This design was run with modified .lib files in place of the original ASAP7 PDK's. Gate delays, capacitances and power were changed (see the excerpt below), so these are not the results of the original ASAP7. The PDK's .lef, .gds and wire RC files are unchanged.

[src/rtl/mem_arb_pkg.sv]
// rtl/mem_arb_pkg.sv - shared types and constants for the memory bus arbiter
package mem_arb_pkg;

  typedef enum logic [1:0] {
    IDLE   = 2'd0,
    ACCESS = 2'd1,
    DONE   = 2'd2
  } arb_state_t;

  localparam logic OWNER_IF = 1'b0;
  localparam logic OWNER_DM = 1'b1;

  localparam int ALIGN_W = 3;

endpackage

[src/rtl/mem_arb_grant.sv]
// rtl/mem_arb_grant.sv - DM-priority grant decision with IF starvation guard
module mem_arb_grant
  import mem_arb_pkg::*;
#(
  parameter int MAX_DM_STREAK = 4
) (
  input  logic clock,
  input  logic reset,
  input  logic sample,
  input  logic if_req,
  input  logic dm_req,
  output logic grant,
  output logic grant_owner
);

  localparam int STREAK_W = $clog2(MAX_DM_STREAK + 1);
  localparam logic [STREAK_W-1:0] STREAK_MAX = STREAK_W'(MAX_DM_STREAK);

  logic [STREAK_W-1:0] streak;

  always_comb begin
    grant       = sample && (if_req || dm_req);
    grant_owner = OWNER_IF;
    if (dm_req && !(if_req && (streak == STREAK_MAX))) begin
      grant_owner = OWNER_DM;
    end
  end

  // Only contested DM grants build the streak; anything else resets it.
  always_ff @(posedge clock or posedge reset) begin
    if (reset) begin
      streak <= '0;
    end else if (grant) begin
      if ((grant_owner == OWNER_DM) && if_req) begin
        if (streak != STREAK_MAX) begin
          streak <= streak + 1'b1;
        end
      end else begin
        streak <= '0;
      end
    end
  end

endmodule

[src/rtl/mem_bus_arbiter.sv]
// rtl/mem_bus_arbiter.sv - serialises IF and DM requests onto one fixed-latency memory port
module mem_bus_arbiter
  import mem_arb_pkg::*;
#(
  parameter int ADDR_W        = 32,
  parameter int DATA_W        = 64,
  parameter int INSTR_W       = 32,
  parameter int MEM_LATENCY   = 2,
  parameter int MAX_DM_STREAK = 4
) (
  input  logic               clock,
  input  logic               reset,
  input  logic               if_req,
  input  logic [ADDR_W-1:0]  if_addr,
  output logic [INSTR_W-1:0] if_rdata,
  output logic               if_done,
  input  logic               dm_req,
  input  logic               dm_we,
  input  logic [ADDR_W-1:0]  dm_addr,
  input  logic [DATA_W-1:0]  dm_wdata,
  output logic [DATA_W-1:0]  dm_rdata,
  output logic               dm_done,
  output logic               mem_en,
  output logic               mem_we,
  output logic [ADDR_W-1:0]  mem_addr,
  output logic [DATA_W-1:0]  mem_wdata,
  input  logic [DATA_W-1:0]  mem_rdata,
  output logic               owner,
  output logic               busy
);

  localparam int CNT_W = (MEM_LATENCY > 1) ? $clog2(MEM_LATENCY) : 1;
  localparam logic [CNT_W-1:0] CNT_INIT = CNT_W'(MEM_LATENCY - 1);

  arb_state_t         state, state_next;
  logic [CNT_W-1:0]   count;
  logic [ADDR_W-1:0]  lat_addr;
  logic               lat_we;
  logic [DATA_W-1:0]  lat_wdata;
  logic               grant;
  logic               grant_owner;
  logic               unused_lat_bits;

  mem_arb_grant #(
    .MAX_DM_STREAK(MAX_DM_STREAK)
  ) u_grant (
    .clock      (clock),
    .reset      (reset),
    .sample     (state == IDLE),
    .if_req     (if_req),
    .dm_req     (dm_req),
    .grant      (grant),
    .grant_owner(grant_owner)
  );

  always_comb begin
    state_next = state;
    case (state)
      IDLE:    if (grant) state_next = ACCESS;
      ACCESS:  if (count == '0) state_next = DONE;
      DONE:    state_next = IDLE;
      default: state_next = IDLE;
    endcase
  end

  always_ff @(posedge clock or posedge reset) begin
    if (reset) begin
      state     <= IDLE;
      count     <= '0;
      owner     <= OWNER_IF;
      lat_addr  <= '0;
      lat_we    <= 1'b0;
      lat_wdata <= '0;
      if_rdata  <= '0;
      dm_rdata  <= '0;
    end else begin
      state <= state_next;
      case (state)
        IDLE: begin
          if (grant) begin
            owner <= grant_owner;
            count <= CNT_INIT;
            if (grant_owner == OWNER_DM) begin
              lat_addr  <= dm_addr;
              lat_we    <= dm_we;
              lat_wdata <= dm_wdata;
            end else begin
              lat_addr  <= if_addr;
              lat_we    <= 1'b0;
              lat_wdata <= '0;
            end
          end
        end
        ACCESS: begin
          if (count != '0) begin
            count <= count - 1'b1;
          end else if (owner == OWNER_DM) begin
            if (!lat_we) dm_rdata <= mem_rdata;
          end else begin
            if_rdata <= lat_addr[2] ? mem_rdata[DATA_W-1:INSTR_W] : mem_rdata[INSTR_W-1:0];
          end
        end
        default: ;
      endcase
    end
  end

  // Strobes decode straight from state so reset kills them without waiting for an edge.
  assign mem_en          = (state == ACCESS);
  assign mem_we          = mem_en && lat_we;
  assign mem_addr        = {lat_addr[ADDR_W-1:ALIGN_W], ALIGN_W'(0)};
  assign mem_wdata       = lat_wdata;
  assign if_done         = (state == DONE) && (owner == OWNER_IF);
  assign dm_done         = (state == DONE) && (owner == OWNER_DM);
  assign busy            = (state != IDLE);
  assign unused_lat_bits = ^lat_addr[1:0];

endmodule

[config.mk]
export PLATFORM = asap7
export DESIGN_NAME = mem_bus_arbiter
export DESIGN_NICKNAME = d
export VERILOG_FILES = /design/src/rtl/mem_arb_pkg.sv /design/src/rtl/mem_arb_grant.sv /design/src/rtl/mem_bus_arbiter.sv
export SDC_FILE = /design/constraint.sdc
export NUM_CORES = 1
export LEC_CHECK = 0
export ABC_AREA = 1
export BUFFER_PORTS_ARGS = -buffer_cell BUFx4_ASAP7_75t_R
export CAP_MARGIN = 20
export CORE_ASPECT_RATIO = 1.5
export CORE_MARGIN = 2
export CORE_UTILIZATION = 45
export CORNER = TC
export CTS_CLUSTER_DIAMETER = 15
export DETAILED_ROUTE_END_ITERATION = 16
export PLACE_DENSITY = 0.73
export SYNTH_ARGS = -nofsm -noshare
export SYNTH_HDL_FRONTEND = slang
export SYNTH_SLANG_ARGS = --single-unit
export TC_NLDM_LIB_FILES = /design/modified/asap7sc7p5t_AO_RVT_TT_nldm_211120.lib /design/modified/asap7sc7p5t_INVBUF_RVT_TT_nldm_220122.lib /design/modified/asap7sc7p5t_OA_RVT_TT_nldm_211120.lib /design/modified/asap7sc7p5t_SIMPLE_RVT_TT_nldm_211120.lib /design/modified/asap7sc7p5t_SEQ_RVT_TT_nldm_220123.lib
[constraint.sdc]
# times in ps, capacitances in fF
create_clock -name clock -period 890 [get_ports clock]
set_input_delay 44.5 -clock clock [delete_from_list [all_inputs] [get_ports clock]]
set_output_delay 44.5 -clock clock [all_outputs]
set_load 0.5 [all_outputs]
[asap7_excerpts/config.mk]
# Some lines of asap7/config.mk
# A value set with ?= is a default, which the design's own settings replace.
export DONT_USE_CELLS          = *x1p*_ASAP7* *xp*_ASAP7*
export DONT_USE_CELLS          += SDF* ICG*
export IO_PLACER_H             ?= M4
export IO_PLACER_V             ?= M5
export PLACE_DENSITY ?= 0.60
export MIN_ROUTING_LAYER       ?= M2
export MIN_CLK_ROUTING_LAYER   ?= M4
export MAX_ROUTING_LAYER       ?= M7
[asap7_excerpts/tech.lef]
# Some lines of asap7/lef/asap7_tech_1x_201209.lef
LAYER M2
  TYPE ROUTING ;
  DIRECTION HORIZONTAL ;
  WIDTH 0.018 ;
  PITCH 0.045 0.036 ;
END M2
LAYER M3
  TYPE ROUTING ;
  DIRECTION VERTICAL ;
  PITCH 0.036 ;
  WIDTH 0.018 ;
END M3
LAYER M4
  TYPE ROUTING ;
  DIRECTION HORIZONTAL ;
  PITCH 0.048 ;
  WIDTH 0.024 ;
END M4
LAYER M5
  TYPE ROUTING ;
  DIRECTION VERTICAL ;
  PITCH 0.048 ;
  WIDTH 0.024 ;
END M5
LAYER M6
  TYPE ROUTING ;
  DIRECTION HORIZONTAL ;
  PITCH 0.064 ;
  WIDTH 0.032 ;
END M6
LAYER M7
  TYPE ROUTING ;
  DIRECTION VERTICAL ;
  PITCH 0.064 ;
  WIDTH 0.032 ;
  TYPE ROUTING ;
  DIRECTION VERTICAL ;
END M7
# Some lines of asap7/lef/asap7sc7p5t_28_R_1x_220121a.lef
SITE asap7sc7p5t
  CLASS CORE ;
  SIZE 0.054 BY 0.270 ;
END asap7sc7p5t
[asap7_excerpts/setRC.tcl]
# Some lines of asap7/setRC.tcl
# Resistance in kohm and capacitance in fF, per um of wire. Final timing uses extracted values instead.
set_layer_rc -layer M2 -resistance 4.62311E-02 -capacitance 1.84542E-01
set_layer_rc -layer M3 -resistance 3.63251E-02 -capacitance 1.53955E-01
set_layer_rc -layer M4 -resistance 2.03083E-02 -capacitance 1.89434E-01
set_layer_rc -layer M5 -resistance 1.93005E-02 -capacitance 1.71593E-01
set_layer_rc -layer M6 -resistance 1.18619E-02 -capacitance 1.76146E-01
set_layer_rc -layer M7 -resistance 1.25311E-02 -capacitance 1.47030E-01
set_wire_rc -signal -resistance 3.23151E-02 -capacitance 1.73323E-01
set_wire_rc -clock -resistance 5.13971E-02 -capacitance 1.44549E-01
[asap7_excerpts/modified/cells.lib]
/* modified .lib: these are not the original PDK's values */
/* Excerpt of the modified library that the flow read. It holds, for a selection of cell families,
   the type with the most instances after synthesis of the first run. It also covers part of the
   worst setup path after layout of the first run. Some of that path's arcs have their delay table,
   with only the index points near the path's slews and loads. Further tables are examples, with
   their first few index points only. All files have the units and conditions of the first. Other
   cells, attributes and tables are omitted. */
/* /design/modified/asap7sc7p5t_AO_RVT_TT_nldm_211120.lib (modified) */
library (asap7sc7p5t_AO_RVT_TT_nldm_211120) {
  delay_model : table_lookup;
  capacitive_load_unit (1,ff);
  leakage_power_unit : "1pW";
  time_unit : "1ps";
  voltage_unit : "1V";
  nom_voltage : 0.7;
  lu_table_template (delay_template_7x7_x1) {
    variable_1 : input_net_transition;
    variable_2 : total_output_net_capacitance;
  }
  cell (AO21x1_ASAP7_75t_R) {
    area : 0.08748;
    leakage_power () {
      value : 144.386;
    }
    pin (Y) {
      direction : output;
      function : "(A1 * A2) + (B)";
      timing () {
        related_pin : "A1";
        timing_sense : positive_unate;
        timing_type : combinational;
        cell_rise (delay_template_7x7_x1) {
          index_1 ("5, 10, 20");
          index_2 ("0.72, 1.44, 2.88");
          values ( \
            "31.4693, 37.6459, 48.8695", \
            "33.5603, 39.7339, 50.9472", \
            "37.4013, 43.5815, 54.8176" \
          );
        }
      }
    }
    pin (A1) {
      direction : input;
      capacitance : 0.656109;
    }
    pin (A2) {
      direction : input;
      capacitance : 0.672624;
    }
    pin (B) {
      direction : input;
      capacitance : 0.67347;
    }
  }
}
/* /design/modified/asap7sc7p5t_INVBUF_RVT_TT_nldm_220122.lib (modified) */
library (asap7sc7p5t_INVBUF_RVT_TT_nldm_211120) {
  lu_table_template (delay_template_7x7_x1) {
    variable_1 : input_net_transition;
    variable_2 : total_output_net_capacitance;
  }
  power_lut_template (power_template_7x7_x1) {
    variable_1 : input_transition_time;
    variable_2 : total_output_net_capacitance;
  }
  cell (BUFx2_ASAP7_75t_R) {
    area : 0.0729;
    leakage_power () {
      value : 244.203;
    }
    pin (Y) {
      direction : output;
      function : "A";
    }
    pin (A) {
      direction : input;
      capacitance : 0.512908;
    }
  }
  cell (BUFx3_ASAP7_75t_R) {
    area : 0.08748;
    pin (Y) {
      direction : output;
      function : "A";
      timing () {
        related_pin : "A";
        timing_sense : positive_unate;
        timing_type : combinational;
        cell_rise (delay_template_7x7_x1) {
          index_1 ("80, 160");
          index_2 ("23.04, 46.08");
          values ( \
            "104.318, 154.892", \
            "120.538, 171.29" \
          );
        }
      }
    }
    pin (A) {
      direction : input;
      capacitance : 0.604406;
    }
  }
  cell (BUFx4_ASAP7_75t_R) {
    area : 0.10206;
    pin (Y) {
      direction : output;
      function : "A";
      timing () {
        related_pin : "A";
        timing_sense : positive_unate;
        timing_type : combinational;
        cell_rise (delay_template_7x7_x1) {
          index_1 ("80, 160, 320");
          index_2 ("2.88, 5.76");
          values ( \
            "75.8104, 82.4514", \
            "98.3827, 105.607", \
            "127.327, 135.613" \
          );
        }
      }
    }
    pin (A) {
      direction : input;
      capacitance : 0.517201;
    }
  }
  cell (INVx1_ASAP7_75t_R) {
    area : 0.04374;
    leakage_power () {
      value : 76.2266;
    }
    pin (Y) {
      direction : output;
      function : "!A";
      internal_power () {
        related_pin : "A";
        rise_power (power_template_7x7_x1) {
          index_1 ("5, 10");
          index_2 ("0.72, 1.44");
          values ( \
            "0.065651, 0.0673688", \
            "0.062768, 0.0643885" \
          );
        }
      }
    }
    pin (A) {
      direction : input;
      capacitance : 0.595131;
    }
  }
  cell (INVx3_ASAP7_75t_R) {
    area : 0.0729;
    pin (Y) {
      direction : output;
      function : "!A";
      timing () {
        related_pin : "A";
        timing_sense : negative_unate;
        timing_type : combinational;
        cell_rise (delay_template_7x7_x1) {
          index_1 ("40, 80");
          index_2 ("5.76, 11.52, 23.04, 46.08");
          values ( \
            "29.4696, 41.0225, 60.4918, 98.798", \
            "40.0176, 56.0662, 79.5779, 118.257" \
          );
        }
      }
    }
    pin (A) {
      direction : input;
      capacitance : 1.69619;
    }
  }
}
/* /design/modified/asap7sc7p5t_OA_RVT_TT_nldm_211120.lib (modified) */
library (asap7sc7p5t_OA_RVT_TT_nldm_211120) {
  lu_table_template (delay_template_7x7_x1) {
    variable_1 : input_net_transition;
    variable_2 : total_output_net_capacitance;
  }
  power_lut_template (power_template_7x7_x1) {
    variable_1 : input_transition_time;
    variable_2 : total_output_net_capacitance;
  }
  cell (OAI21x1_ASAP7_75t_R) {
    area : 0.11664;
    leakage_power () {
      value : 225.537;
    }
    pin (Y) {
      direction : output;
      function : "(!A1 * !A2) + (!B)";
      timing () {
        related_pin : "A1";
        timing_sense : negative_unate;
        timing_type : combinational;
        cell_rise (delay_template_7x7_x1) {
          index_1 ("5, 10");
          index_2 ("0.72, 1.44");
          values ( \
            "10.6415, 13.5768", \
            "12.2041, 15.1688" \
          );
        }
      }
      internal_power () {
        related_pin : "B";
        when : "(!A1 * A2)";
        rise_power (power_template_7x7_x1) {
          index_1 ("5, 10, 20");
          index_2 ("0.72, 1.44");
          values ( \
            "0.21761, 0.219948", \
            "0.211272, 0.215505", \
            "0.208517, 0.209754" \
          );
        }
      }
    }
    pin (A1) {
      direction : input;
      capacitance : 1.26814;
    }
    pin (A2) {
      direction : input;
      capacitance : 1.08585;
    }
    pin (B) {
      direction : input;
      capacitance : 1.42579;
    }
  }
}
/* /design/modified/asap7sc7p5t_SIMPLE_RVT_TT_nldm_211120.lib (modified) */
library (asap7sc7p5t_SIMPLE_RVT_TT_nldm_211120) {
  lu_table_template (delay_template_7x7_x1) {
    variable_1 : input_net_transition;
    variable_2 : total_output_net_capacitance;
  }
  cell (AND3x1_ASAP7_75t_R) {
    area : 0.08748;
    leakage_power () {
      value : 117.889;
    }
    pin (Y) {
      direction : output;
      function : "(A * B * C)";
      timing () {
        related_pin : "A";
        timing_sense : positive_unate;
        timing_type : combinational;
        cell_rise (delay_template_7x7_x1) {
          index_1 ("5, 10, 20");
          index_2 ("0.72, 1.44");
          values ( \
            "25.4077, 29.7953", \
            "26.9108, 31.3533", \
            "30.2355, 34.5503" \
          );
        }
      }
    }
    pin (A) {
      direction : input;
      capacitance : 0.489497;
    }
    pin (B) {
      direction : input;
      capacitance : 0.459002;
    }
    pin (C) {
      direction : input;
      capacitance : 0.458401;
    }
  }
  cell (NAND2x1_ASAP7_75t_R) {
    area : 0.08748;
    leakage_power () {
      value : 194.332;
    }
    pin (Y) {
      direction : output;
      function : "(!A) + (!B)";
      timing () {
        related_pin : "A";
        timing_sense : negative_unate;
        timing_type : combinational;
        cell_rise (delay_template_7x7_x1) {
          index_1 ("5, 10");
          index_2 ("0.72, 1.44");
          values ( \
            "15.4619, 19.8785", \
            "18.0178, 22.5795" \
          );
        }
      }
    }
    pin (A) {
      direction : input;
      capacitance : 0.891165;
    }
    pin (B) {
      direction : input;
      capacitance : 0.891298;
    }
  }
  cell (NOR2x1_ASAP7_75t_R) {
    area : 0.08748;
    leakage_power () {
      value : 134.583;
    }
    pin (Y) {
      direction : output;
      function : "(!A * !B)";
      timing () {
        related_pin : "A";
        timing_sense : negative_unate;
        timing_type : combinational;
        cell_rise (delay_template_7x7_x1) {
          index_1 ("5, 10, 20");
          index_2 ("0.72, 1.44");
          values ( \
            "10.7305, 13.9744", \
            "12.469, 15.7384", \
            "15.2291, 18.8672" \
          );
        }
      }
    }
    pin (A) {
      direction : input;
      capacitance : 1.02139;
    }
    pin (B) {
      direction : input;
      capacitance : 1.03752;
    }
  }
  cell (OR2x2_ASAP7_75t_R) {
    area : 0.08748;
    leakage_power () {
      value : 147.182;
    }
    pin (Y) {
      direction : output;
      function : "(A) + (B)";
      timing () {
        related_pin : "A";
        timing_sense : positive_unate;
        timing_type : combinational;
        cell_rise (delay_template_7x7_x1) {
          index_1 ("5, 10");
          index_2 ("1.44, 2.88, 5.76");
          values ( \
            "22.4281, 26.5177, 33.8335", \
            "24.5666, 28.6756, 35.9947" \
          );
        }
      }
    }
    pin (A) {
      direction : input;
      capacitance : 0.491515;
    }
    pin (B) {
      direction : input;
      capacitance : 0.505141;
    }
  }
  cell (TIEHIx1_ASAP7_75t_R) {
    area : 0.04374;
    leakage_power () {
      value : 1.0785;
    }
    pin (H) {
      direction : output;
      function : "1";
    }
  }
}
/* /design/modified/asap7sc7p5t_SEQ_RVT_TT_nldm_220123.lib (modified) */
library (asap7sc7p5t_SEQ_RVT_TT_nldm_220123) {
  lu_table_template (delay_template_7x7) {
    variable_1 : input_net_transition;
    variable_2 : total_output_net_capacitance;
  }
  power_lut_template (passive_power_template_7x1) {
    variable_1 : input_transition_time;
  }
  cell (DFFASRHQNx1_ASAP7_75t_R) {
    area : 0.37908;
    leakage_power () {
      value : 629.05;
    }
    pin (QN) {
      direction : output;
      function : "IQN";
      timing () {
        related_pin : "CLK";
        timing_sense : non_unate;
        timing_type : rising_edge;
        cell_fall (delay_template_7x7) {
          index_1 ("10, 20, 40");
          index_2 ("2.88, 5.76, 11.52");
          values ( \
            "76.5294, 91.4357, 115.433", \
            "80.2599, 95.1688, 119.168", \
            "86.551, 101.464, 125.481" \
          );
        }
      }
    }
    pin (CLK) {
      direction : input;
      capacitance : 0.444383;
      internal_power () {
        when : "(!D * !RESETN * !SETN * !QN)";
        rise_power (passive_power_template_7x1) {
          index_1 ("5, 10, 20");
          values ( \
            "0.261674, 0.258826, 0.254043" \
          );
        }
      }
    }
    pin (D) {
      direction : input;
      capacitance : 0.539212;
    }
    pin (RESETN) {
      direction : input;
      capacitance : 0.710198;
    }
    pin (SETN) {
      direction : input;
      capacitance : 1.03627;
    }
    ff (IQN,IQNN) {
      clear : "!SETN";
      clocked_on : "CLK";
      next_state : "!D";
      preset : "!RESETN";
    }
  }
}
(results with the modified .lib)
-- Word-level counts from Yosys, hierarchy flattened
Index checks and enable logic that the tools add are counted.
- bits in registers: 200
- output and inout bits: 198
- add/sub/neg operators: 2
- eq/ne operators: 7
- mux-type cells: 13
- bitwise operators: 3
- reduce and logical (&&, ||, !) cells: 18
- operators by type and width (operator ; count):
    32-bit 2-to-1 mux ; 2
    64-bit 2-to-1 mux ; 1
    2-bit AND reduction ; 4
    1-bit logical AND ; 7
    3-bit 2-to-1 mux ; 2
    2-bit inequality test, second input constant ; 3
    1-bit 2-to-1 mux ; 4
    2-bit 2-to-1 mux ; 2
    2-bit case mux with 2 select lines ; 1
    4-bit AND reduction ; 1
    2-bit nonzero test ; 2
    3-bit by 1-bit adder with 3-bit output, second input constant ; 1
    3-bit equality test, second input constant ; 1
    3-bit inequality test, second input constant ; 1
    1-bit inverter ; 3
    3-bit AND reduction ; 1
    2-bit by 1-bit equality test with 1-bit output, second input constant ; 1
    2-bit equality test, second input constant ; 1
    2-bit logical NOT ; 1
    1-bit case mux with 2 select lines ; 1
    1-bit logical NOT ; 1
    1-bit logical OR ; 1
    1-bit subtractor, second input constant ; 1

-- Longest topological paths before layout
Gate-level depths: netlist of the first run.
- depth in word-level cells: 8
- mapped depth: 8

-- Hierarchy
From an unflattened synthesis of the first run, not the netlist that was laid out.
- cells, all modules: 1206
- area total of the unflattened synthesis: 158.791 um2
- modules (own cells, without submodules) (module ; times used ; cells an instance ; area an instance (um2) ; sequential area each (um2)):
    mem_bus_arbiter ; 1 ; 1176 ; 154.898 ; 73.921
    mem_arb_grant ; 1 ; 30 ; 3.893 ; 1.137

-- Worst setup path before layout of the first run
OpenSTA, ideal clock, no wires.
- path kind: register to register
- start point: reg u_grant.streak[0]
- end point: reg lat_wdata[10] (netlist: mem_wdata[10])
- arrival time: 325.0 ps
- data required time: 858.2 ps
- setup slack: 533.2 ps
- stages on the path, launching flop included: 8
- path buffers: 2
- clock period less this slack: 356.8 ps
- cells stage by stage: DFFASRHQNx1 -> NAND2x1 -> OAI21x1 -> NOR2x1 -> INVx1 -> BUFx3 -> BUFx3 -> OAI21x1
- word-level cells in the longest chain between the ends: 6
- RTL lines (element ; line ; RTL):
    from (decl) ; mem_arb_grant.sv:19 ; logic [STREAK_W-1:0] streak;
    from (signal assigned) ; mem_arb_grant.sv:36 ; streak <= streak + 1'b1;
    3-bit equality test ; mem_arb_grant.sv:24 ; if (dm_req && !(if_req && (streak == STREAK_MAX))) begin
    1-bit logical AND ; mem_arb_grant.sv:24 ;
    1-bit logical NOT ; mem_arb_grant.sv:24 ;
    1-bit logical AND ; mem_arb_grant.sv:24 ;
    1-bit 2-to-1 mux ; mem_arb_grant.sv:24 ;
    64-bit 2-to-1 mux ; mem_bus_arbiter.sv:83 ; if (grant_owner == OWNER_DM) begin
    to (signal assigned) ; mem_bus_arbiter.sv:86 ; lat_wdata <= dm_wdata;
    to (decl) ; mem_bus_arbiter.sv:39 ; logic [DATA_W-1:0] lat_wdata;
Every way passes these cells.
A chain may end at the register's enable or synchronous reset.

-- Final worst setup path of the first run
- start point: reg owner
- end point: out owner
- RTL lines (element ; line ; RTL):
    from (decl) ; mem_bus_arbiter.sv:28 ; output logic owner,
    from (signal assigned) ; mem_bus_arbiter.sv:81 ; owner <= grant_owner;
No word-level cell between the ends.

-- Cells and area after synthesis of the first run, for the excerpt's cell types
- cells by type (cell ; count ; area of all instances (um2)):
    INVx1 ; 332 ; 14.522
    OAI21x1 ; 325 ; 37.908
    DFFASRHQNx1 ; 198 ; 75.058
    NAND2x1 ; 100 ; 8.748
    NOR2x1 ; 70 ; 6.124
    BUFx2 ; 62 ; 4.520
    AO21x1 ; 33 ; 2.887
    BUFx3 ; 31 ; 2.712
    AND3x1 ; 3 ; 0.262
    OR2x2 ; 2 ; 0.175
    INVx3 ; 2 ; 0.146
    TIEHIx1 ; 1 ; 0.044
    types not in the excerpt (8) ; 12 ; 1.458
    total ; 1171 ; 154.563

-- Cell delays on the worst setup path of the routed design of the first run
Extracted parasitics: loads include the wires, and delays are computed at the effective capacitance, not at the whole load.
- path kind: register to output
- launch clock arrival: 136.2 ps
- arc by arc (cell ; timing arc ; edge in and out ; wire delay to the input (ps) ; input transition (ps) ; load capacitance (fF) ; arc delay (ps)):
    DFFASRHQNx1 ; CLK to QN ; rise to fall ; 0.0 ; 24.5 ; 5.56 ; 95.3
    INVx3 ; A to Y ; fall to rise ; 0.4 ; 63.1 ; 17.18 ; 58.1
    BUFx3 ; A to Y ; rise to rise ; 2.6 ; 85.4 ; 34.06 ; 122.3
    BUFx4 ; A to Y ; rise to rise ; 16.7 ; 193.4 ; 1.28 ; 100.3
- arrival time: 532.0 ps
- data required time: 845.5 ps
- setup slack: 313.5 ps

(results with the modified .lib)
==> results.tsv, run 1 <==
stage	metric	value	unit
outcome	status	finished clean	
timing	fin_ws	314	ps
logic_synthesis	ys_top_cells_by_area	DFFASRHQNx1, OAI21x1, INVx1	
detailed_routing	wl_per_cell	2.06	um
detailed_routing	totalWireLength	4660	um
logic_synthesis	synthAdderAreaFrac	0	%
cts	cts_resized	0	
cts	postCtsHoldBufs	376	
cts	post-cts-setup-buffers	0	
detailed_routing	first_iter_violations	175	
detailed_routing	routed_via_density	5.98	
detailed_routing	wl_m2	1540	um
power	vdd_drop_max	0.00314	V
timing	skew	8.91	ps
cells_and_area	area_delta_synth_final	53.8	%
cells_and_area	drive_above_1_share	39.7	%
cts	cts_buffer_depth	2	
timing	hold_viol	0	
timing	fin_crit_sh	64.8	%
detailed_routing	wl_m3	2200	um
cells_and_area	diodes	0	
detailed_routing	ant_nets	0	
floorplan	pin_count	395	
logic_synthesis	postSynthAreaPerCell	0.132	sq um
cells_and_area	fillCellCount	1684	
logic_synthesis	ys_types	20	
power	powerDensity	6310	nW/um^2
logic_synthesis	synth_comb_area_leader	compound AO/OA/AOI/OAI gates	
cts	tritoncts	built	
grt	grt_max_degree	79	
detailed_routing	firstDrtPassIters	4	
floorplan	rows	83	
timing	fin_crit	576	ps
power	p_leak	312	nW
timing	slew_viol_final	0	
cts	clk_pin_slew	27	ps
logic_synthesis	ys_warn_count	1	
cts	htreeDepth	4	
cts	clkSinkCount	198	
logic_synthesis	syn_area	155	sq um
cells_and_area	seq_area	75.1	sq um
logic_synthesis	synthArstFlopShare	100	%
logic_synthesis	synth-compound-area-share	26.4	%
placement	dp.cells	1844	
logic_synthesis	synth_xor_area_share	0	%
floorplan	die_area	511	sq um
logic_synthesis	ys_ff_latch	198	
grt	grt_pass1_vias	12700	
timing	max_freq	1.73	GHz
cells_and_area	nets	2276	
cells_and_area	fin_cells	2258	
placement	globalplace.congestion	0.565	
logic_synthesis	synth.top_cell.area_share	48.6	%
detailed_routing	drc_errors	0	
logic_synthesis	synthCells	1171	
worst_setup_path	worstSetupPathType	reg -> out	
detailed_routing	dr_total_vias	13500	
timing	rsz0062_at_grt	false	
grt	grt_pass1_wl	7080	um
timing	tightestPinTransition	262	ps
logic_synthesis	synth_top_cell_by_area	DFFASRHQNx1	
timing	setup_violations	0	
grt	overflow	0	
logic_synthesis	synthTopCellsByCount	INVx1, OAI21x1, DFFASRHQNx1, NAND2x1, NOR2x1	
cts	cts_buffers	17	
detailed_routing	route.m4.wl	715	um
worst_setup_path	crit_arrival	532	ps
timing	finalSetupTns	0	ps
cells_and_area	multi_input_area	57.0	sq um
floorplan	die_w	19.1	um
cts	clock_latency	137	ps
worst_setup_path	path_max_fanout	23	
worst_setup_path	worstSetupEndpointType	primary output	
logic_synthesis	ys_seq_area_share	48.6	%
floorplan	die_h	26.7	um
worst_setup_path	critical_path.startpoint_type	flip-flop	
logic_synthesis	synthFlopType	DFFASRHQNx1	
logic_synthesis	synthSimpleGateAreaFrac	10.5	%
grt	grt_usage	10.9	%
placement	dpl.hpwl	3210	um
placement	port_buffers	387	
hold_path	hold_class	in -> reg	
placement	place_area	202	sq um
timing	max_slew_margin	18.0	%
cts	cts_root_buffer	BUFx8	
job	cap_violations	0	
logic_synthesis	yosysMostFrequentCell	INVx1	
floorplan	initial_core_util	45.8	%
cells_and_area	fin_area	238	sq um
placement	pre_cts_slack	326	ps
worst_setup_path	worst_ep_required_time	846	ps
floorplan	fp.coreArea	338	sq um
-- through the flow --
stage / util, % / hold WS, ps / power, mW
3_5_place_dp: 59.8 / 76.3 / 1.24
4_1_cts: 70.3 / -24.4 / 1.51
2_1_floorplan: - / 50.7 / 0.995
3_3_place_gp: 59.8 / 75.9 / 1.23
5_1_grt: 70.4 / 3.47 / 1.57
6_report: 70.4 / 7.81 / 1.50
-- worst max-delay path: stages, from the launching register on --
cell and delay [ps]:
DFFASRHQNx1 95, INVx3 58, BUFx3 122, BUFx4 100
-- power breakdown --
part	internal [mW]	switching, mW
clock	0.114	0.113
combinational	0.300	0.516
sequential	0.416	0.0398
total	0.831	0.669
-- cell type report --
type                       count  area share, %
tap                          166           2.04
clock buffer                  20           2.44
inverter                     335           6.23
tie                          201           3.70
multi-input combinational    540           24.0
sequential                   198           31.6
timing repair buffer         786           29.1
clock inverter                12          0.896
-- routing by layer --
metal	up-vias	GRT usage (%)	part of all wire [%]
M3	1012	21.6	47
M7	-	0	0
M4	194	6.62	15
M1	5069	-	-
M2	7232	22.5	33
M5	2	3.21	4.5
M6	0	0	0
-- flip-flops by register name, summed over array words and instances (netlist names) --
| name | flops |
|---|---|
| u_grant.streak | 3 |
| lat_we | 1 |
| dm_rdata | 64 |
| lat_addr | 30 |
| mem_wdata | 64 |
| owner | 1 |
| if_rdata | 32 |
| state | 2 |
| count | 1 |
-- cells in the final DEF, fill, tap and decap left out --
cell type     instances
BUFx4               387
BUFx2               383
INVx1               329
OAI21x1             325
DFFASRHQNx1         198
TIEHIx1             198
NAND2x1             100
NOR2x1               70
AO21x1               33
BUFx16f              16
BUFx3                10
BUFx6f                7
INVx4                 4
CKINVDCx5p33          4
INVx3                 3
AND3x1                3
TIELOx1               3
INVx2                 2
NOR2x2                2
NAND2x2               2
OR2x2                 2
INVx5                 2
INVx6                 2
BUFx10                2
OR3x1                 1
NOR3x1                1
AND2x2                1
BUFx8                 1
INVx8                 1
-- cell families (layout without fill, tap and decap cells) --
family / count (synthesis) / after routing
AOI/OAI and AO/OA: 358 / 358
buffers and inverters: 431 / 1153
DFF: 198 / 198
other: 2 / 201
and+or+nand+nor: 182 / 182
-- worst paths after layout --
path / from / to / slack (ps) / depth (start not counted)
worst max-delay path: owner$_DFFE_PP0P_ / owner / 314 / 3
worst min-delay path: dm_wdata[20] / mem_wdata[20]$_DFFE_PP0P_ / 8 / 5
worst max register to register: u_grant.streak[0]$_DFFE_PP0P_ / mem_wdata[43]$_DFFE_PP0P_ / 314 / 7
worst min register to register: dm_rdata[49]$_DFFE_PP0P_ / dm_rdata[49]$_DFFE_PP0P_ / 75 / 3
max in group asynchronous: reset / if_rdata[27]$_DFFE_PP0P_ / 603 / 5
min in group asynchronous: reset / dm_rdata[55]$_DFFE_PP0P_ / 33 / 4
Note: power is estimated with default switching activity, not from simulation.
==> run 2: changes to the inputs <==
--- a/config.mk
+++ b/config.mk
@@ -14,7 +14,7 @@
 export CORNER = TC
 export CTS_CLUSTER_DIAMETER = 15
 export DETAILED_ROUTE_END_ITERATION = 16
-export PLACE_DENSITY = 0.73
+export PLACE_DENSITY = 0.75
 export SYNTH_ARGS = -nofsm -noshare
 export SYNTH_HDL_FRONTEND = slang
 export SYNTH_SLANG_ARGS = --single-unit
==> constraint.sdc (replaced) <==
# times in ps, capacitances in fF
create_clock -name clock -period 490 [get_ports clock]
set_input_delay 24.5 -clock clock [delete_from_list [all_inputs] [get_ports clock]]
set_output_delay 24.5 -clock clock [all_outputs]
set_load 0.5 [all_outputs]
(results with the modified .lib)
==> run 2 against run 1 <==
Global-route usage is 0.12 points higher; largest cell class is now buffers; largest power group unchanged; sequential share of layout area is 1.9 points lower; non-clock buffer count is 195 higher; register-to-register slack worse by 290 ps; worst hold slack worse by 7.0 ps; critical endpoint is now lat_addr[28]$_DFFE_PP0P_; worst setup slack worse by 290 ps.
==> results.tsv, run 2 (synthesis gave the netlist of run 1 again) <==
stage	metric	value	unit	change
hold_path	hold_class	in -> async		
placement	place_area	204	sq um	+0.87%
power	switching_share	44.3	%	-0.27 points
detailed_routing	totalWireLength	5110	um	+9.7%
floorplan	die_h	26.7	um	unchanged
grt	grt_pass1_wl	7160	um	+1.0%
cts	clk_pin_slew	25	ps	-2 ps
grt	grt_max_degree	97		+23%
power	p_seq_share	29.6	%	-0.8 points
detailed_routing	routed_via_density	6.01		+0.39%
placement	globalplace.congestion	0.566		+0.19%
floorplan	die_area	511	sq um	unchanged
detailed_routing	firstDrtPassIters	3		-1
worst_setup_path	crit_arrival	580	ps	+48 ps
power	vdd_drop_max	0.00734	V	+130%
cells_and_area	area_delta_synth_final	63.7	%	
cells_and_area	post-route-util	74.9	%	+4.5 points
placement	pre_cts_slack	107	ps	-219 ps
timing	rsz0062_at_grt	false		
floorplan	initial_core_util	45.8	%	unchanged
worst_setup_path	critPathSlowestCell	BUFx3		
timing	fin_ws	26.5	ps	-287 ps
timing	slew_viol_final	0		unchanged
power	power	2.81	mW	+87%
power	p_switching	1.24	mW	+86%
cells_and_area	nets	2471		+8.6%
detailed_routing	first_iter_violations	260		+49%
worst_setup_path	critical_path.startpoint_type	flip-flop		
cells_and_area	fillCellCount	1371		-19%
cts	cts_buffers	17		unchanged
timing	skew	13.0	ps	+4.10 ps
cts	htreeDepth	4		unchanged
grt	overflow	0		unchanged
timing	max_freq	2.16	GHz	
power	powerDensity	11100	nW/um^2	+76%
timing	finalSetupTns	0	ps	unchanged
worst_setup_path	path_max_fanout	30		+30%
timing	fin_crit	463	ps	
cells_and_area	diodes	0		unchanged
worst_setup_path	rr_startpoint	u_grant.streak[0]$_DFFE_PP0P_		
cells_and_area	fin_cells	2453		+8.6%
floorplan	pin_count	395		unchanged
placement	port_buffers	387		unchanged
timing	max_slew_margin	17.5	%	-0.45 points
outcome	status	finished clean		
worst_setup_path	cp_cell_sequence	NAND2x1 > OAI21x1 > BUFx3 > NOR2x1 > BUFx2 > OAI21x1 > BUFx2		
power	pwr-share-clk	15.1	%	about the same
worst_setup_path	reg2reg_to	lat_addr[28]$_DFFE_PP0P_		
timing	hold_viol	0		unchanged
timing	setup_violations	0		unchanged
placement	dpl.hpwl	3180	um	-1.1%
timing	fin_crit_sh	94.6	%	
timing	hold-worst-slack	0.818	ps	-6.99 ps
detailed_routing	ant_nets	0		unchanged
detailed_routing	dr_total_vias	14700		+9.1%
cells_and_area	final_common_cell	BUFx2		
power	p_leak	344	nW	+10%
detailed_routing	drc_errors	0		unchanged
grt	grt_pass1_vias	13000		+2.3%
cells_and_area	fin_area	253	sq um	+6.5%
floorplan	rows	83		unchanged
cells_and_area	drive_above_1_share	44.9	%	+5.1 points
power	combPwrFrac	55.3	%	+0.9 points
worst_setup_path	r2r_slack	27	ps	-287 ps
cts	clkSinkCount	198		unchanged
timing	tightestPinTransition	264	ps	+1.45 ps
grt	grt_usage	11.1	%	+0.12 points
worst_setup_path	worstSetupPathType	reg -> reg		
worst_setup_path	rr_worst_depth	7		unchanged
cts	clock_latency	141	ps	+4 ps
cts	cts_root_buffer	BUFx8		
detailed_routing	wl_per_cell	2.08	um	+0.98%
worst_setup_path	worst_ep_required_time	606	ps	-239 ps
cts	cts_buffer_depth	2		unchanged
cts	tritoncts	built		
placement	dp.cells	1847		+0.16%
worst_setup_path	worstSetupEndpointType	flip-flop		
worst_setup_path	critPathMaxStageDelay	125	ps	+3 ps
floorplan	fp.coreArea	338	sq um	unchanged
job	cap_violations	0		unchanged
floorplan	die_w	19.1	um	unchanged
cells_and_area	final_cell_mix	BUFx2, BUFx4, INVx1		
power	p_int	1.56	mW	+88%
run 2: changes by cell type in the layout (fill, tap and decap cells not counted), moves of 2 or more:
| cell | previous run | this run |
|---|---|---|
| BUFx10 | 2 | 4 |
| BUFx2 | 383 | 574 |
| BUFx24 | 0 | 3 |
| BUFx3 | 10 | 3 |
| BUFx6f | 7 | 14 |
| CKINVDCx5p33 | 4 | 1 |
| INVx3 | 3 | 6 |
| INVx4 | 4 | 2 |
run 2: power by group through the flow:
stage	logic (mW)	clock network [mW]	registers, mW
6_report	1.55	0.425	0.830
4_1_cts	1.51	0.429	0.828
3_5_place_dp	1.42	0	0.842
5_1_grt	1.64	0.442	0.840
3_3_place_gp	1.41	0	0.840
2_1_floorplan	0.972	0	0.833
run 2: worst max-delay path by stage:
| stage | from | to | slack [ps] | depth (start not counted) |
|---|---|---|---|---|
| 2_1_floorplan | u_grant.streak[0]$_DFFE_PP0P_ | mem_wdata[10]$_DFFE_PP0P_ | 133 | 7 |
| 3_3_place_gp | u_grant.streak[0]$_DFFE_PP0P_ | u_grant.streak[1]$_DFFE_PP0P_ | 106 | 6 |
| 3_5_place_dp | u_grant.streak[0]$_DFFE_PP0P_ | u_grant.streak[1]$_DFFE_PP0P_ | 107 | 6 |
| 4_1_cts | owner$_DFFE_PP0P_ | owner | 15 | 3 |
| 5_1_grt | u_grant.streak[0]$_DFFE_PP0P_ | lat_addr[28]$_DFFE_PP0P_ | 14 | 7 |
| 6_report | u_grant.streak[0]$_DFFE_PP0P_ | lat_addr[28]$_DFFE_PP0P_ | 27 | 7 |
run 2: repair_timing:
item	CTS	global route
endpoints found under the hold margin	265	170
resized for setup	0	1
hold buffers	377	197
setup buffers	0	0
endpoints found under the setup margin	0	1
run 2: per-layer routing:
metal,up-vias,track usage (%),routed length [um]
M6,0,0,0
M1,5459,-,-
M3,1240,22.3,2540
M5,0,3.84,250
M7,-,0,0
M2,7830,21.2,1520
M4,204,7.21,801
run 2: worst max-delay path, delay by kind of cell (launching register included):
kind | cells | cell delay, ps
simple gates | 2 | 69
buf+inv | 3 | 213
compound gates | 2 | 54
flops | 1 | 91
run 2: layout make-up:
cell class | instances | area [sq um] | share of cell area (%)
multi-input cells | 540 | 57.0 | 22.5
repair buffers | 981 | 85.0 | 33.6
clock inverters | 10 | 1.20 | 0.473
clock buffers | 22 | 6.30 | 2.49
well taps | 166 | 4.84 | 1.91
inverters | 335 | 14.8 | 5.87
flip-flops and latches | 198 | 75.1 | 29.7
tie cells | 201 | 8.79 | 3.47
==> run 3: changes to the inputs <==
--- a/config.mk
+++ b/config.mk
@@ -5,7 +5,7 @@
 export SDC_FILE = /design/constraint.sdc
 export NUM_CORES = 1
 export LEC_CHECK = 0
-export ABC_AREA = 1
+export ABC_AREA = 0
 export BUFFER_PORTS_ARGS = -buffer_cell BUFx4_ASAP7_75t_R
 export CAP_MARGIN = 20
 export CORE_ASPECT_RATIO = 1.5
@@ -14,8 +14,10 @@
 export CORNER = TC
 export CTS_CLUSTER_DIAMETER = 15
 export DETAILED_ROUTE_END_ITERATION = 16
-export PLACE_DENSITY = 0.75
+export PLACE_DENSITY = 0.76
 export SYNTH_ARGS = -nofsm -noshare
 export SYNTH_HDL_FRONTEND = slang
+export SYNTH_HIERARCHICAL = 1
+export SYNTH_MINIMUM_KEEP_SIZE = 0
 export SYNTH_SLANG_ARGS = --single-unit
 export TC_NLDM_LIB_FILES = /design/modified/asap7sc7p5t_AO_RVT_TT_nldm_211120.lib /design/modified/asap7sc7p5t_INVBUF_RVT_TT_nldm_220122.lib /design/modified/asap7sc7p5t_OA_RVT_TT_nldm_211120.lib /design/modified/asap7sc7p5t_SIMPLE_RVT_TT_nldm_211120.lib /design/modified/asap7sc7p5t_SEQ_RVT_TT_nldm_220123.lib
(results with the modified .lib)
==> run 3 against run 2 <==
The run now ends with negative hold slack, negative setup slack unresolved; die area shrank 7.3%; final area down 9.4%; sequential share of layout area is 3.1 points higher; first-iteration DRC count is 3.8% lower; utilization shrank 0.086 points; critical path depth increased by 2.
==> results.tsv, run 3 <==
stage	metric	value	unit	change
outcome	status	finished, violations left		
outcome	violations	negative hold slack, negative setup slack		
placement	port_buffers	387		unchanged
cts	cts_root_buffer	BUFx8		
hold_path	hold_class	in -> async		
logic_synthesis	ys_top_cells_by_area	DFFASRHQNx1, NAND2x1, OA21x2		
cts	clock_latency	138	ps	-4 ps
power	switching_share	36.0	%	-8.3 points
power	p_switching	0.962	mW	-23%
cts	htreeDepth	4		unchanged
floorplan	rows	79		-4.8%
cells_and_area	drive_above_1_share	52.6	%	+7.8 points
logic_synthesis	synthTopCellsByCount	INVx1, DFFASRHQNx1, NAND2x1, AO21x1, OA21x2		
grt	grt_pass1_vias	12000		-8.3%
worst_setup_path	critical_path.startpoint_type	flip-flop		
detailed_routing	totalWireLength	4640	um	-9.3%
worst_setup_path	reg2reg_to	lat_addr[11]$_DFFE_PP0P_		
grt	grt_max_degree	98		+1.0%
cells_and_area	final_common_cell	BUFx2		
detailed_routing	first_iter_violations	250		-3.8%
cts	cts_buffers	17		unchanged
worst_setup_path	worst_ep_required_time	603	ps	-3 ps
cells_and_area	fillCellCount	1265		-7.7%
detailed_routing	wl_per_cell	2.12	um	+1.5%
logic_synthesis	ys_warn_count	33		+32
logic_synthesis	synth_comb_area_leader	compound AO/OA/AOI/OAI gates		
detailed_routing	routed_via_density	6.12		+2.0%
logic_synthesis	synthCells	1032		-12%
logic_synthesis	synth.top_cell.area_share	53.3	%	+4.7 points
timing	max_slew_margin	12.8	%	-4.8 points
detailed_routing	drc_errors	0		unchanged
power	powerDensity	11600	nW/um^2	+4.9%
worst_setup_path	path_max_fanout	55		+83%
floorplan	die_area	473	sq um	-7.3%
logic_synthesis	synth-compound-area-share	18.8	%	-7.6 points
cells_and_area	diodes	0		unchanged
floorplan	die_h	25.7	um	-3.9%
cts	clk_pin_slew	27	ps	+2 ps
logic_synthesis	ys_seq_area_share	53.3	%	+4.7 points
worst_setup_path	r2r_slack	-4	ps	-30 ps
cells_and_area	final_cell_mix	BUFx2, BUFx4, INVx1		
worst_setup_path	rr_worst_depth	9		+2
logic_synthesis	synthArstFlopShare	100	%	unchanged
power	p_seq_share	34.1	%	+4.5 points
logic_synthesis	postSynthAreaPerCell	0.136	sq um	+3.4%
logic_synthesis	synthSimpleGateAreaFrac	15.1	%	+4.6 points
grt	grt_usage	10.7	%	-0.35 points
logic_synthesis	synthAdderAreaFrac	0	%	unchanged
detailed_routing	dr_total_vias	13400		-8.9%
power	pwr-share-clk	15.6	%	+0.5 points
worst_setup_path	worstSetupPathType	reg -> reg		
logic_synthesis	ys_ff_latch	198		unchanged
cells_and_area	post-route-util	74.9	%	-0.086 points
worst_setup_path	rr_startpoint	state[1]$_DFFE_PP0P_		
cts	cts_buffer_depth	2		unchanged
timing	skew	9.09	ps	-3.92 ps
timing	slew_viol_final	0		unchanged
logic_synthesis	synthFlopType	DFFASRHQNx1		
cells_and_area	fin_cells	2191		-11%
timing	setup_violations	2		+2
detailed_routing	wl_m2	1420	um	-6.7%
placement	dpl.hpwl	3000	um	-5.8%
grt	grt_pass1_wl	6540	um	-8.7%
timing	hold-worst-slack	-1.93	ps	-2.74 ps
timing	fin_crit	494	ps	+30.4 ps
power	vdd_drop_max	0.00452	V	-38%
job	cap_violations	0		unchanged
timing	fin_crit_sh	101	%	+6.2 points
cells_and_area	area_delta_synth_final	62.8	%	
detailed_routing	wl_m3	2220	um	-13%
placement	globalplace.congestion	0.572		+0.94%
cts	clkSinkCount	198		unchanged
detailed_routing	ant_nets	0		unchanged
cells_and_area	seq_area	75.1	sq um	unchanged
floorplan	die_w	18.4	um	-3.6%
timing	fin_ws	-3.88	ps	-30.4 ps
logic_synthesis	synth_xor_area_share	0	%	unchanged
timing	tightestPinTransition	279	ps	+15.3 ps
detailed_routing	firstDrtPassIters	4		+1
logic_synthesis	syn_area	141	sq um	-8.9%
timing	max_freq	2.02	GHz	-6.2%
logic_synthesis	ys_types	26		+30%
cells_and_area	multi_input_area	48.0	sq um	-16%
floorplan	fp.coreArea	306	sq um	-9.3%
placement	dp.cells	1704		-7.7%
floorplan	initial_core_util	46.0	%	+0.19 points
detailed_routing	route.m4.wl	779	um	-2.7%
power	combPwrFrac	50.3	%	-5.0 points
logic_synthesis	synth_top_cell_by_area	DFFASRHQNx1		
worst_setup_path	worstSetupEndpointType	flip-flop		
timing	hold_viol	1		+1
cells_and_area	nets	2217		-10%
cts	tritoncts	built		
grt	overflow	0		unchanged
floorplan	pin_count	395		unchanged
power	p_int	1.71	mW	+9.3%
power	p_leak	323	nW	-6.1%
logic_synthesis	yosysMostFrequentCell	INVx1		
worst_setup_path	crit_arrival	607	ps	+28 ps
run 3: cell types whose count changed after synthesis, moves of 5 or more:
cell     delta
OAI21x1   -324
INVx1     -103
OA21x2    +100
AND3x1     +70
AO21x1     +70
NOR2x1     -70
AND2x2     +32
AOI21x1    +30
OA211x2    +30
NAND2x1    +28
BUFx3      -11
BUFx6f      +5
run 3: logic make-up (layout without fill, tap and decap cells):
kind of cell / count (synthesis) / after routing
compound gates: 265 / 266
buf+inv: 325 / 1127
other cells: 3 / 201
simple gates: 241 / 241
flops: 198 / 198
run 3: critical path: stages (launching register included):
cell and delay (ps):
DFFASRHQNx1 88, AND2x4 44, OAI21x1 16, INVx1 31, AND3x1 34, BUFx10 56, OA211x2 64, BUFx2 37
AOI21x1 28, BUFx2 47
run 3: how the worst max path moves through the flow:
stage	to	slack (ps)	startpoint
2_1_floorplan	lat_addr[5]$_DFFE_PP0P_	94	state[1]$_DFFE_PP0P_
3_3_place_gp	mem_wdata[38]$_DFFE_PP0P_	57	state[1]$_DFFE_PP0P_
3_5_place_dp	mem_wdata[22]$_DFFE_PP0P_	55	state[1]$_DFFE_PP0P_
4_1_cts	lat_addr[16]$_DFFE_PP0P_	7	state[1]$_DFFE_PP0P_
5_1_grt	lat_addr[11]$_DFFE_PP0P_	-11	state[1]$_DFFE_PP0P_
6_report	lat_addr[11]$_DFFE_PP0P_	-4	state[1]$_DFFE_PP0P_
run 3: timing repair:
action	in CTS	in global routing
setup buffers	0	2
endpoints found under the hold margin	290	42
resized for setup	0	6
hold buffers	349	103
endpoints found under the setup margin	0	21
run 3: through the flow:
stage               area [sq um]  setup TNS, ps  setup slack [ps]  total power [mW]
global placement             189              0              57.1              2.03
CTS                          221              0              6.55              2.62
finish                       229          -6.73             -3.88              2.67
global route                 229          -92.1             -10.8              2.77
detailed placement           189              0              54.6              2.05
floorplan                    150              0              93.8              1.63
run 3: power by group through the flow:
stage	clock network, mW	registers, mW	logic [mW]
after global placement	0	0.919	1.12
after detailed placement	0	0.921	1.13
final	0.417	0.911	1.34
after floorplan	0	0.909	0.726
after global routing	0.435	0.922	1.42
after CTS	0.420	0.908	1.29
run 3: layout make-up:
type | count | area share, %
tap | 158 | 2.01
timing repair buffer | 863 | 32.9
sequential | 198 | 32.7
tie | 201 | 3.83
multi-input combinational | 507 | 20.9
inverter | 232 | 4.49
clock buffer | 22 | 2.69
clock inverter | 10 | 0.451
run 3: layer usage:
metal	up-vias	GRT usage (%)	part of all wire, %
M5	2	4.06	4.8
M6	0	0	0.022
M4	198	7.31	17
M1	4936	-	-
M2	7134	21.7	31
M7	-	0	0
M3	1148	20.2	48
